$ cat src/rtl/seq_sub_if.sv
// Handshake and data bundle for the sequential subtractor.
// The requester drives start and the operands; the subtractor returns
// status, the result and its flags.
interface seq_sub_if #(
  parameter int WIDTH = 16
);
  logic             start;
  logic [WIDTH-1:0] a;
  logic [WIDTH-1:0] b;
  logic             bin;
  logic             busy;
  logic             done;
  logic [WIDTH-1:0] diff;
  logic             bout;
  logic             zero;

  modport master (
    output start, a, b, bin,
    input  busy, done, diff, bout, zero
  );

  modport slave (
    input  start, a, b, bin,
    output busy, done, diff, bout, zero
  );
endinterface

$ cat src/rtl/seq_sub.sv
// Sequential subtractor: computes a - b - bin over N = WIDTH/STEP cycles,
// STEP bits per cycle, LSB slice first, with the borrow rippling from one
// slice to the next. Result, borrow-out and zero flag update together on
// completion and hold until the next operation finishes.
module seq_sub #(
  parameter int WIDTH = 16,
  parameter int STEP  = 4
) (
  input  logic     clk,
  input  logic     rst_n,
  seq_sub_if.slave bus
);

  localparam int N  = (STEP > 0) ? (WIDTH / STEP) : 1;
  localparam int CW = (N > 1) ? $clog2(N) : 1;

  localparam logic [0:0] IDLE = 1'b0;
  localparam logic [0:0] RUN  = 1'b1;

  // Reject parameter sets that cannot be split into whole slices
  generate
    if (WIDTH < 1 || STEP < 1 || STEP > WIDTH ||
        ((STEP > 0) ? (WIDTH % STEP) : 1) != 0) begin : g_bad_params
      $error("seq_sub: STEP must be in 1..WIDTH and divide WIDTH exactly");
    end
  endgenerate

  // One slice of the subtraction; the MSB of the result is the borrow out
  function automatic logic [STEP:0] sub_slice(
    input logic [STEP-1:0] x,
    input logic [STEP-1:0] y,
    input logic            bi
  );
    return {1'b0, x} - {1'b0, y} - {{STEP{1'b0}}, bi};
  endfunction

  logic [0:0]       state_q, state_d;
  logic [CW-1:0]    cnt_q,   cnt_d;
  logic [WIDTH-1:0] a_q,     a_d;
  logic [WIDTH-1:0] b_q,     b_d;
  logic             brw_q,   brw_d;
  logic [WIDTH-1:0] acc_q,   acc_d;
  logic [WIDTH-1:0] diff_q,  diff_d;
  logic             bout_q,  bout_d;
  logic             zero_q,  zero_d;
  logic             done_q,  done_d;

  logic [STEP:0]    slice_res;
  logic [WIDTH-1:0] slice_ext;
  logic [WIDTH-1:0] acc_next;

  // Next-state logic: capture on accept, then one slice per cycle. The
  // operand registers shift right so the active slice always sits at the
  // LSBs, and finished slices enter the accumulator from the top so that
  // after N shifts slice 0 has landed in the LSBs.
  always_comb begin
    state_d = state_q;
    cnt_d   = cnt_q;
    a_d     = a_q;
    b_d     = b_q;
    brw_d   = brw_q;
    acc_d   = acc_q;
    diff_d  = diff_q;
    bout_d  = bout_q;
    zero_d  = zero_q;
    done_d  = 1'b0;

    slice_res = sub_slice(a_q[STEP-1:0], b_q[STEP-1:0], brw_q);
    slice_ext = '0;
    slice_ext[STEP-1:0] = slice_res[STEP-1:0];
    acc_next  = (acc_q >> STEP) | (slice_ext << (WIDTH - STEP));

    case (state_q)
      IDLE: begin
        if (bus.start) begin
          a_d     = bus.a;
          b_d     = bus.b;
          brw_d   = bus.bin;
          acc_d   = '0;
          cnt_d   = '0;
          state_d = RUN;
        end
      end
      default: begin
        a_d   = a_q >> STEP;
        b_d   = b_q >> STEP;
        brw_d = slice_res[STEP];
        acc_d = acc_next;
        cnt_d = cnt_q + CW'(1);
        if (cnt_q == CW'(N - 1)) begin
          cnt_d   = '0;
          state_d = IDLE;
          diff_d  = acc_next;
          bout_d  = slice_res[STEP];
          zero_d  = (acc_next == '0);
          done_d  = 1'b1;
        end
      end
    endcase
  end

  // State registers; reset clears control, operands and outputs alike
  always_ff @(posedge clk or negedge rst_n) begin
    if (!rst_n) begin
      state_q <= IDLE;
      cnt_q   <= '0;
      a_q     <= '0;
      b_q     <= '0;
      brw_q   <= 1'b0;
      acc_q   <= '0;
      diff_q  <= '0;
      bout_q  <= 1'b0;
      zero_q  <= 1'b0;
      done_q  <= 1'b0;
    end else begin
      state_q <= state_d;
      cnt_q   <= cnt_d;
      a_q     <= a_d;
      b_q     <= b_d;
      brw_q   <= brw_d;
      acc_q   <= acc_d;
      diff_q  <= diff_d;
      bout_q  <= bout_d;
      zero_q  <= zero_d;
      done_q  <= done_d;
    end
  end

  assign bus.busy = (state_q == RUN);
  assign bus.done = done_q;
  assign bus.diff = diff_q;
  assign bus.bout = bout_q;
  assign bus.zero = zero_q;

endmodule

$ cat src/flat_wrapper.sv
// flat-port wrapper written by rule: the top's interface ports become plain ports
module seq_sub_flat 
#(
  parameter int WIDTH = 16,
  parameter int STEP  = 4
)
  (clk, rst_n, bus_start, bus_a, bus_b, bus_bin, bus_busy, bus_done, bus_diff, bus_bout, bus_zero);
  seq_sub_if #(.WIDTH(WIDTH)) bus_i ();
  input  logic clk;
  input  logic rst_n;
  input wire logic [$bits(bus_i.start)-1:0] bus_start;
  input wire logic [$bits(bus_i.a)-1:0] bus_a;
  input wire logic [$bits(bus_i.b)-1:0] bus_b;
  input wire logic [$bits(bus_i.bin)-1:0] bus_bin;
  output wire logic [$bits(bus_i.busy)-1:0] bus_busy;
  output wire logic [$bits(bus_i.done)-1:0] bus_done;
  output wire logic [$bits(bus_i.diff)-1:0] bus_diff;
  output wire logic [$bits(bus_i.bout)-1:0] bus_bout;
  output wire logic [$bits(bus_i.zero)-1:0] bus_zero;
  assign bus_i.start = bus_start;
  assign bus_i.a = bus_a;
  assign bus_i.b = bus_b;
  assign bus_i.bin = bus_bin;
  assign bus_busy = bus_i.busy;
  assign bus_done = bus_i.done;
  assign bus_diff = bus_i.diff;
  assign bus_bout = bus_i.bout;
  assign bus_zero = bus_i.zero;
  seq_sub #(.WIDTH(WIDTH), .STEP(STEP)) u_core (.clk(clk), .rst_n(rst_n), .bus(bus_i));
endmodule
$ cat config.mk
export PLATFORM = asap7
export DESIGN_NAME = seq_sub_flat
export DESIGN_NICKNAME = d
export VERILOG_FILES = /design/src/rtl/seq_sub_if.sv /design/src/rtl/seq_sub.sv /design/src/flat_wrapper.sv
export SDC_FILE = /design/constraint.sdc
export NUM_CORES = 1
export LEC_CHECK = 0
export BUFFER_PORTS_ARGS = -buffer_cell BUFx2_ASAP7_75t_R
export CAP_MARGIN = 0
export CORE_ASPECT_RATIO = 1.2
export CORE_MARGIN = 0.5
export CORE_UTILIZATION = 40
export CORNER = TC
export DETAILED_ROUTE_END_ITERATION = 8
export PLACE_DENSITY = 0.69
export SETUP_SLACK_MARGIN = 50.0
export SKIP_CTS_REPAIR_TIMING = 1
export SYNTH_ARGS = -nofsm -noshare
export SYNTH_HDL_FRONTEND = slang
export SYNTH_SLANG_ARGS = --single-unit
$ cat constraint.sdc
# times in ps, capacitances in fF
create_clock -name clk -period 330 [get_ports clk]
set_input_delay 16.5 -clock clk [delete_from_list [all_inputs] [get_ports clk]]
set_output_delay 16.5 -clock clk [all_outputs]
set_load 10 [all_outputs]
==> results.cfg, run 1 <==
[run_status]
status = finished, violations left
violations = negative setup slack

[timing]
finalHoldViolCount = 0
fmax_ghz = 3.01
slew_violations = 0
fin_hold_ws_ps = 2.25
period_share_pct = 101
setup_viol = 1
worstMarginPinSlew_ps = 146
layout_min_cycle_time_ps = 332
maxSlewHeadroom_pct = 54.4
finalWorstSetupSlack_ps = -2.48
grt_setup_unrepaired = true
skew_ps = 3.87

[power_and_ir_drop]
ir_worst_vdd_mv = 8.26
seqPwrFrac_pct = 37.0
p_comb_share_pct = 50.0
pwr-share-clk_pct = 13.0
switchingPower_uw = 540
internal-power_uw = 755
p_per_area_nw_per_um2 = 21500
switching_share_pct = 41.7
p_leak_uw = 0.0379

[floorplanning]
die_x_um = 10.8
initial_core_util_pct = 41.0
fp.dieH_um = 12.8
die-area_um2 = 139
ioPinCount = 56
rows = 43
core_area_um2 = 113

[drt]
wl_m2_um = 321
vias = 3250
wirelength_um = 840
wl_per_cell_um = 1.54
drt_first_pass_iters = 4
drc_errors = 0
ant_nets = 0
drt_iter0_markers = 86
routed_via_density = 5.94
routed-wl-m3_um = 424
m4_length_um = 68

[global_route]
grt_overflow = 0
grt_max_degree = 39
grt_pass1_vias = 2846
grt_first_pass_wirelength_um = 1330
grt_usage_pct = 7.53

[cts]
cts_buffer_depth = 2
htreeDepth = 3
cts_tree = done
clk_pin_slew_ps = 23
clock_sinks = 67
cts_buffers = 9
worstSkewPairLatency_ps = 63
cts-root-buf = BUFx4

[yosys]
synth.distinct_cells = 27
yosys_warnings = 1
synthArstFlopShare_pct = 100
yosys_register_bits = 67
synth_ff_type = DFFASRHQNx1
synthTopCellsByCount = DFFASRHQNx1 (67), NAND2x1 (47), OA211x2 (33), INVx1 (29), AOI21x1 (25)
synth_area_leader_cell = DFFASRHQNx1
synth_area_um2 = 46.5
synth.most_common_cell = DFFASRHQNx1
yosysSeqAreaShare_pct = 54.6
synth.top_cell.area_share_pct = 54.6
yosys-top-cells-area = DFFASRHQNx1 (55%), NAND2x1 (8.8%), OA211x2 (8.3%)
synth_area_per_cell_um2 = 0.162
synthCells = 288

[placed_design]
hpwlAfterDp_um = 560
pre_cts_slack_ps = 9.43
place_congestion = 0.520
place_area_um2 = 55.1
place_inst = 485
port-buffer-count = 55

[worst_setup_path]
cp-start-kind = flop
path_class = flop to flop
worstPathArrival_ps = 378
crit_path_end_kind = flop
crit_required_ps = 375
cp_max_fo = 2

[layout]
n_antenna_cell = 0
layout-drive-gt1-share_pct = 40.8
final_util_pct = 53.1
area_growth_syn_to_layout_pct = 29.4
final_area_um2 = 60.2
fin_nets = 495
final_cells = 547

[job]
max_cap_violations = 0

[worst_hold_path]
hp-class = input port to asynchronous set/reset pin
==> routing by layer <==
metal	global-route usage (%)	share of wire [%]	vias to the layer above
M7	0	0	-
M2	17.6	38	1803
M1	-	-	1230
M4	2.62	8.1	31
M5	2.94	3.0	0
M3	14.1	50	186
M6	0	0	0
==> power groups by stage <==
| stage | sequential [uW] | combinational (uW) | clock [uW] |
|---|---|---|---|
| after CTS | 480 | 607 | 170 |
| after global routing | 486 | 677 | 178 |
| after detailed placement | 487 | 606 | 0 |
| after global placement | 485 | 599 | 0 |
| after floorplan | 471 | 522 | 0 |
| final | 479 | 648 | 168 |
==> critical path, stage by stage (launching register included) <==
cell and delay, ps:
DFFASRHQNx1 72, FAx1 30, INVx1 18, FAx1 37, FAx1 59, INVx1 20, AND4x1 31, AND4x1 31
AO21x2 17
==> cell type report <==
type,instances,area [um2]
tie,67,2.93
fill,582,53.3
clock inverter,3,0.248
inverter,31,1.44
tap,86,2.51
multi-input combinational,169,17.8
timing repair buffer,111,8.40
clock buffer,13,1.44
sequential,67,25.4
==> state kept, by name, summed over array words and instances (netlist names) <==
register         flops
u_core.bus.done      1
u_core.a_q          16
u_core.cnt_q         2
u_core.bus.zero      1
u_core.bus.diff     16
u_core.brw_q         1
u_core.bus.bout      1
u_core.b_q          16
u_core.bus.busy      1
u_core.acc_q        12
==> cells in the final DEF, fill, tap and decap left out, types with 2 or more instances in the layout <==
master,instances
OR3x1,12
AND4x1,4
OA211x2,33
OAI21x1,12
NAND2x1,47
XNOR2x2,2
BUFx4,9
AND3x1,2
INVx4,3
FAx1,3
OA21x2,16
DFFASRHQNx1,67
INVx3,2
AO21x1,4
INVx1,28
BUFx6f,2
BUFx2,100
BUFx3,11
AOI21x1,25
MAJx2,2
AND2x2,2
TIEHIx1,67
==> kinds of logic (layout without fill, tap and decap cells) <==
| group | Yosys count | count (layout) | share of synthesized area, % |
|---|---|---|---|
| other | 1 | 67 | 0.0940 |
| flip-flops | 67 | 67 | 54.6 |
| AO/OA/AOI/OAI | 91 | 91 | 22.0 |
| buffers and inverters | 51 | 158 | 7.02 |
| AND/OR/NAND/NOR | 70 | 70 | 13.4 |
| adder cells (fa/ha/maj) | 5 | 5 | 1.88 |
| XOR/XNOR | 3 | 3 | 1.03 |
==> per-stage QoR <==
| stage | power, uW | setup TNS, ps |
|---|---|---|
| final | 1290 | -2.48 |
| after global routing | 1340 | -8.62 |
| after CTS | 1260 | 0 |
| after detailed placement | 1090 | 0 |
| after global placement | 1080 | 0 |
| after floorplan | 993 | 0 |
==> path summary, 6_finish.rpt <==
check | from | endpoint | slack (ps) | cells past startpoint
min | rst_n | u_core.b_q[13] | 2 | 4
max reg2reg | u_core.b_q[0] | u_core.bus.zero | -2 | 8
min in group clk | bus_bin | u_core.brw_q | 9 | 5
max in group asynchronous | rst_n | u_core.a_q[7] | 269 | 4
max | u_core.b_q[0] | u_core.bus.zero | -2 | 8
min reg2reg | u_core.a_q[5] | u_core.a_q[1] | 53 | 1
Power figures use the tool's default switching activity.
==> run 2, diff against run 1 <==
--- a/config.mk
+++ b/config.mk
@@ -12,7 +12,7 @@
 export CORE_UTILIZATION = 40
 export CORNER = TC
 export DETAILED_ROUTE_END_ITERATION = 8
-export PLACE_DENSITY = 0.69
+export PLACE_DENSITY = 0.68
 export SETUP_SLACK_MARGIN = 50.0
 export SKIP_CTS_REPAIR_TIMING = 1
 export SYNTH_ARGS = -nofsm -noshare
==> run 2 against run 1 <==
Net effect:
- the flow now finishes without violations
- wire length down 1.8%
- sequential share of layout area down 0.17 points
- combinational power down 3.1%
- global-route usage down 0.070 points
- power about the same
- setup slack better by 11 ps
- first-iteration DRC count up 26%
- count of clock-buffer cells in the layout up 1
- critical endpoint unchanged
==> results.cfg, run 2 (synthesized netlist as in run 1, its figures left out) <==
[timing]
slew_violations = 0
fmax_ghz = 3.11
period_share_pct = 97.3
setup_viol = 0
finalWorstSetupSlack_ps = 8.77
layout_min_cycle_time_ps = 321
skew_ps = 4.26
maxSlewHeadroom_pct = 53.8
finalHoldViolCount = 0
worstMarginPinSlew_ps = 148
grt_setup_unrepaired = true

[drt]
wirelength_um = 825
wl_per_cell_um = 1.51
ant_nets = 0
drt_first_pass_iters = 3
vias = 3182
routed_via_density = 5.82
drt_iter0_markers = 108
drc_errors = 0

[cts]
worstSkewPairLatency_ps = 62
cts_buffers = 9
clk_pin_slew_ps = 23
htreeDepth = 3
clock_sinks = 67
cts_buffer_depth = 2
cts_tree = done
cts-root-buf = BUFx4

[worst_hold_path]
hp-class = input port to asynchronous set/reset pin

[placed_design]
pre_cts_slack_ps = 8.41
port-buffer-count = 55
hpwlAfterDp_um = 570
place_inst = 487
place_congestion = 0.523

[floorplanning]
die-area_um2 = 139
core_area_um2 = 113
fp.dieH_um = 12.8
rows = 43
die_x_um = 10.8
ioPinCount = 56
initial_core_util_pct = 41.0

[layout]
layout-drive-gt1-share_pct = 40.8
final_util_pct = 53.3
final_cell_mix = BUFx2 (99), DFFASRHQNx1 (67), TIEHIx1 (67), NAND2x1 (47), OA211x2 (33)
area_growth_syn_to_layout_pct = 29.9
layout_commonest_cell = BUFx2
n_antenna_cell = 0
fin_nets = 495
final_cells = 547

[worst_setup_path]
r2r_setup_slack_ps = 9
reg2reg_from = u_core.b_q[0]
worstPathArrival_ps = 366
crit_required_ps = 375
r2r_cells = 8
r2r_end = u_core.bus.zero
crit_path_end_kind = flop
cp_max_fo = 2
path_class = flop to flop
cp-start-kind = flop

[job]
max_cap_violations = 0

[power_and_ir_drop]
p_per_area_nw_per_um2 = 21400
ir_worst_vdd_mv = 8.18
p_leak_uw = 0.0384

[global_route]
grt_pass1_vias = 2988
grt_usage_pct = 7.46
grt_max_degree = 33
grt_first_pass_wirelength_um = 1340
grt_overflow = 0

[run_status]
status = finished clean
[run 2: changes by cell type in the layout (fill, tap and decap cells not counted)]
cell / previous run / this run
INVx4: 3 / 2
BUFx2: 100 / 99
BUFx10: 1 / 3
[run 2: layer usage]
layer	global-route usage (%)	routed length (um)
M5	2.74	24
M6	0	0
M7	0	0
M3	15.4	434
M2	15.9	308
M4	2.53	58
[run 2: worst max-delay path: stages (launching register included)]
cell and delay, ps:
DFFASRHQNx1 72, FAx1 31, INVx1 18, FAx1 35, FAx1 52, INVx1 18, AND4x1 31, AND4x1 31
AO21x2 17
[run 2: power breakdown]
group          leakage, uW  total, uW  internal (uW)  switching, uW
logic               0.0244        628            266            362
clock network      0.00248        188            102           85.4
registers           0.0114        478            394           84.4
total               0.0384       1290            762            532
[run 2: area by class of cell]
type	count	area [um2]
fill	591	53.0
timing repair buffer	111	8.40
multi-input combinational	169	17.8
tap	86	2.51
clock inverter	2	0.160
inverter	31	1.44
tie	67	2.93
sequential	67	25.4
clock buffer	14	1.78
[run 2: worst max-delay path by stage]
stage	from	end	slack [ps]
floorplan	u_core.b_q[0]	u_core.bus.zero	11
global placement	u_core.b_q[0]	u_core.bus.zero	14
detailed placement	u_core.b_q[0]	u_core.bus.zero	8
CTS	u_core.b_q[0]	u_core.bus.zero	3
global route	u_core.b_q[0]	u_core.bus.zero	-3
finish	u_core.b_q[0]	u_core.bus.zero	9
[run 2: through the flow]
stage / setup TNS [ps] / power (uW) / hold WS (ps) / area (um2)
CTS: 0 / 1290 / -24.8 / 57.2
floorplan: 0 / 993 / -4.66 / 49.4
global route: -3.17 / 1340 / 8.10 / 60.4
finish: 0 / 1290 / 8.11 / 60.4
detailed placement: 0 / 1100 / 44.6 / 55.3
global placement: 0 / 1100 / 44.6 / 55.3
==> run 3, diff against run 2 <==
--- a/config.mk
+++ b/config.mk
@@ -9,10 +9,11 @@
 export CAP_MARGIN = 0
 export CORE_ASPECT_RATIO = 1.2
 export CORE_MARGIN = 0.5
-export CORE_UTILIZATION = 40
+export CORE_UTILIZATION = 38
 export CORNER = TC
 export DETAILED_ROUTE_END_ITERATION = 8
-export PLACE_DENSITY = 0.68
+export MAX_ROUTING_LAYER = M5
+export PLACE_DENSITY = 0.66
 export SETUP_SLACK_MARGIN = 50.0
 export SKIP_CTS_REPAIR_TIMING = 1
 export SYNTH_ARGS = -nofsm -noshare
==> run 3 against run 2 <==
Net effect:
- clock skew down 0.32 ps
- maximum frequency fell by 1.5%
- non-clock buffer count down 1
- power is 0.20% higher
- clock power shrank 3%
- critical path type unchanged
- count of clock-buffer cells in the layout shrank 1
- critical endpoint unchanged
- worst hold slack got worse by 0.77 ps
==> results.cfg, run 3 (synthesized netlist as in run 1, its figures left out) <==
[cts]
clk_pin_slew_ps = 22
cts_buffer_depth = 2
cts_buffers = 9
worstSkewPairLatency_ps = 62
clock_sinks = 67
cts_tree = done
cts-root-buf = BUFx4
htreeDepth = 3

[global_route]
grt_overflow = 0
grt_pass1_vias = 2893
grt_usage_pct = 9.26
grt_max_degree = 46
grt_first_pass_wirelength_um = 1340

[floorplanning]
die-area_um2 = 146
ioPinCount = 56
fp.dieH_um = 13.1
initial_core_util_pct = 39.0
core_area_um2 = 119
die_x_um = 11.1
rows = 44

[worst_setup_path]
r2r_end = u_core.bus.zero
cp_slowest_cell = DFFASRHQNx1
path_class = flop to flop
cp_max_fo = 2
r2r_setup_slack_ps = 4
crit_required_ps = 374
worstPathArrival_ps = 370
cp-start-kind = flop
crit_chain = INVx2, FAx1, INVx1, FAx1, FAx1, INVx1, AND4x1, AND4x1, AO21x2
r2r_cells = 9
crit_path_end_kind = flop
cpPeakStageDelay_ps = 64
reg2reg_from = u_core.a_q[0]
cp_common_cell = FAx1

[layout]
final.fill_count = 610
area_growth_syn_to_layout_pct = 29.7
multi_input_area_um2 = 17.8
n_antenna_cell = 0
layout-drive-gt1-share_pct = 40.7
regArea_um2 = 25.4
layout_commonest_cell = BUFx2
final_cell_mix = BUFx2 (99), DFFASRHQNx1 (67), TIEHIx1 (67), NAND2x1 (47), OA211x2 (33)
fin_nets = 494
final_util_pct = 50.6

[placed_design]
port-buffer-count = 55
place_congestion = 0.560
hpwlAfterDp_um = 557

[worst_hold_path]
hold-path-cell-count = 5
min_to = u_core.brw_q
hp-class = input port to flop
hp-start = bus_bin

[drt]
drt_first_pass_iters = 4
wirelength_um = 815
drt_iter0_markers = 102
ant_nets = 0
routed-wl-m3_um = 417
wl_per_cell_um = 1.49
drc_errors = 0
wl_m2_um = 323
vias = 3210
routed_via_density = 5.87
m4_length_um = 51

[job]
max_cap_violations = 0

[timing]
grt_setup_unrepaired = true
setup_viol = 0
period_share_pct = 98.8
fmax_ghz = 3.07
slew_violations = 0
layout_min_cycle_time_ps = 326
skew_ps = 3.94
maxSlewHeadroom_pct = 55.0
worstMarginPinSlew_ps = 144
finalHoldViolCount = 0

[power_and_ir_drop]
p_per_area_nw_per_um2 = 21500
ir_worst_vdd_mv = 9.04
p_leak_uw = 0.0381
fin_total_pwr_uw = 1300

[run_status]
status = finished clean
==> run 3: cell types whose count changed in the layout (fill, tap and decap cells not counted), sizes merged <==
cell,change
BUF,-2
==> run 3: how the worst max path moves through the flow <==
stage                       start         endpoint  slack [ps]  depth (start not counted)
finish              u_core.a_q[0]  u_core.bus.zero           4                          9
global route        u_core.a_q[0]  u_core.bus.zero         -10                          9
floorplan           u_core.b_q[0]  u_core.bus.zero          11                          8
CTS                 u_core.b_q[0]  u_core.bus.zero        -0.7                          8
detailed placement  u_core.b_q[0]  u_core.bus.zero           5                          8
global placement    u_core.b_q[0]  u_core.bus.zero          13                          8
==> run 3: stage by stage <==
step	TNS (ps)	hold slack, ps	instances	cell area, um2	worst slack (ps)
after floorplan	0	-4.66	354	49.4	10.5
after global placement	0	46.0	485	55.0	12.7
after detailed placement	0	46.1	485	55.0	5.19
after CTS	-0.717	-23.3	500	56.9	-0.717
after global routing	-10.4	3.13	547	60.3	-10.4
final	0	7.34	547	60.3	4.00
==> run 3: final cells by class <==
cell class              instances  share of cell area, %
clock inverters                 2                  0.314
well taps                      88                   4.25
flip-flops and latches         67                   42.1
inverters                      31                   2.42
multi-input cells             169                   29.5
clock buffers                  13                   2.78
repair buffers                110                   13.7
tie cells                      67                   4.86
==> run 3: worst max-delay path, delay by kind of cell, from the launching register on <==
kind	cells	cell delay, ps
flops	1	64
compound gates	1	17
simple gates	2	61
fa+ha+maj	3	114
buf+inv	3	51
==> run 3: power breakdown <==
part / switching (uW) / internal [uW]
logic: 364 / 272
clock network: 84.1 / 97.5
registers: 85.1 / 394
==> run 3: routing by layer <==
metal / global-route usage, % / vias to the layer above / part of all wire (%)
M1: - / 1227 / -
M6: - / 0 / 0
M4: 1.89 / 29 / 6.3
M2: 17.0 / 1809 / 40
M3: 13.5 / 145 / 51
M5: 2.76 / 0 / 2.8
M7: - / - / 0
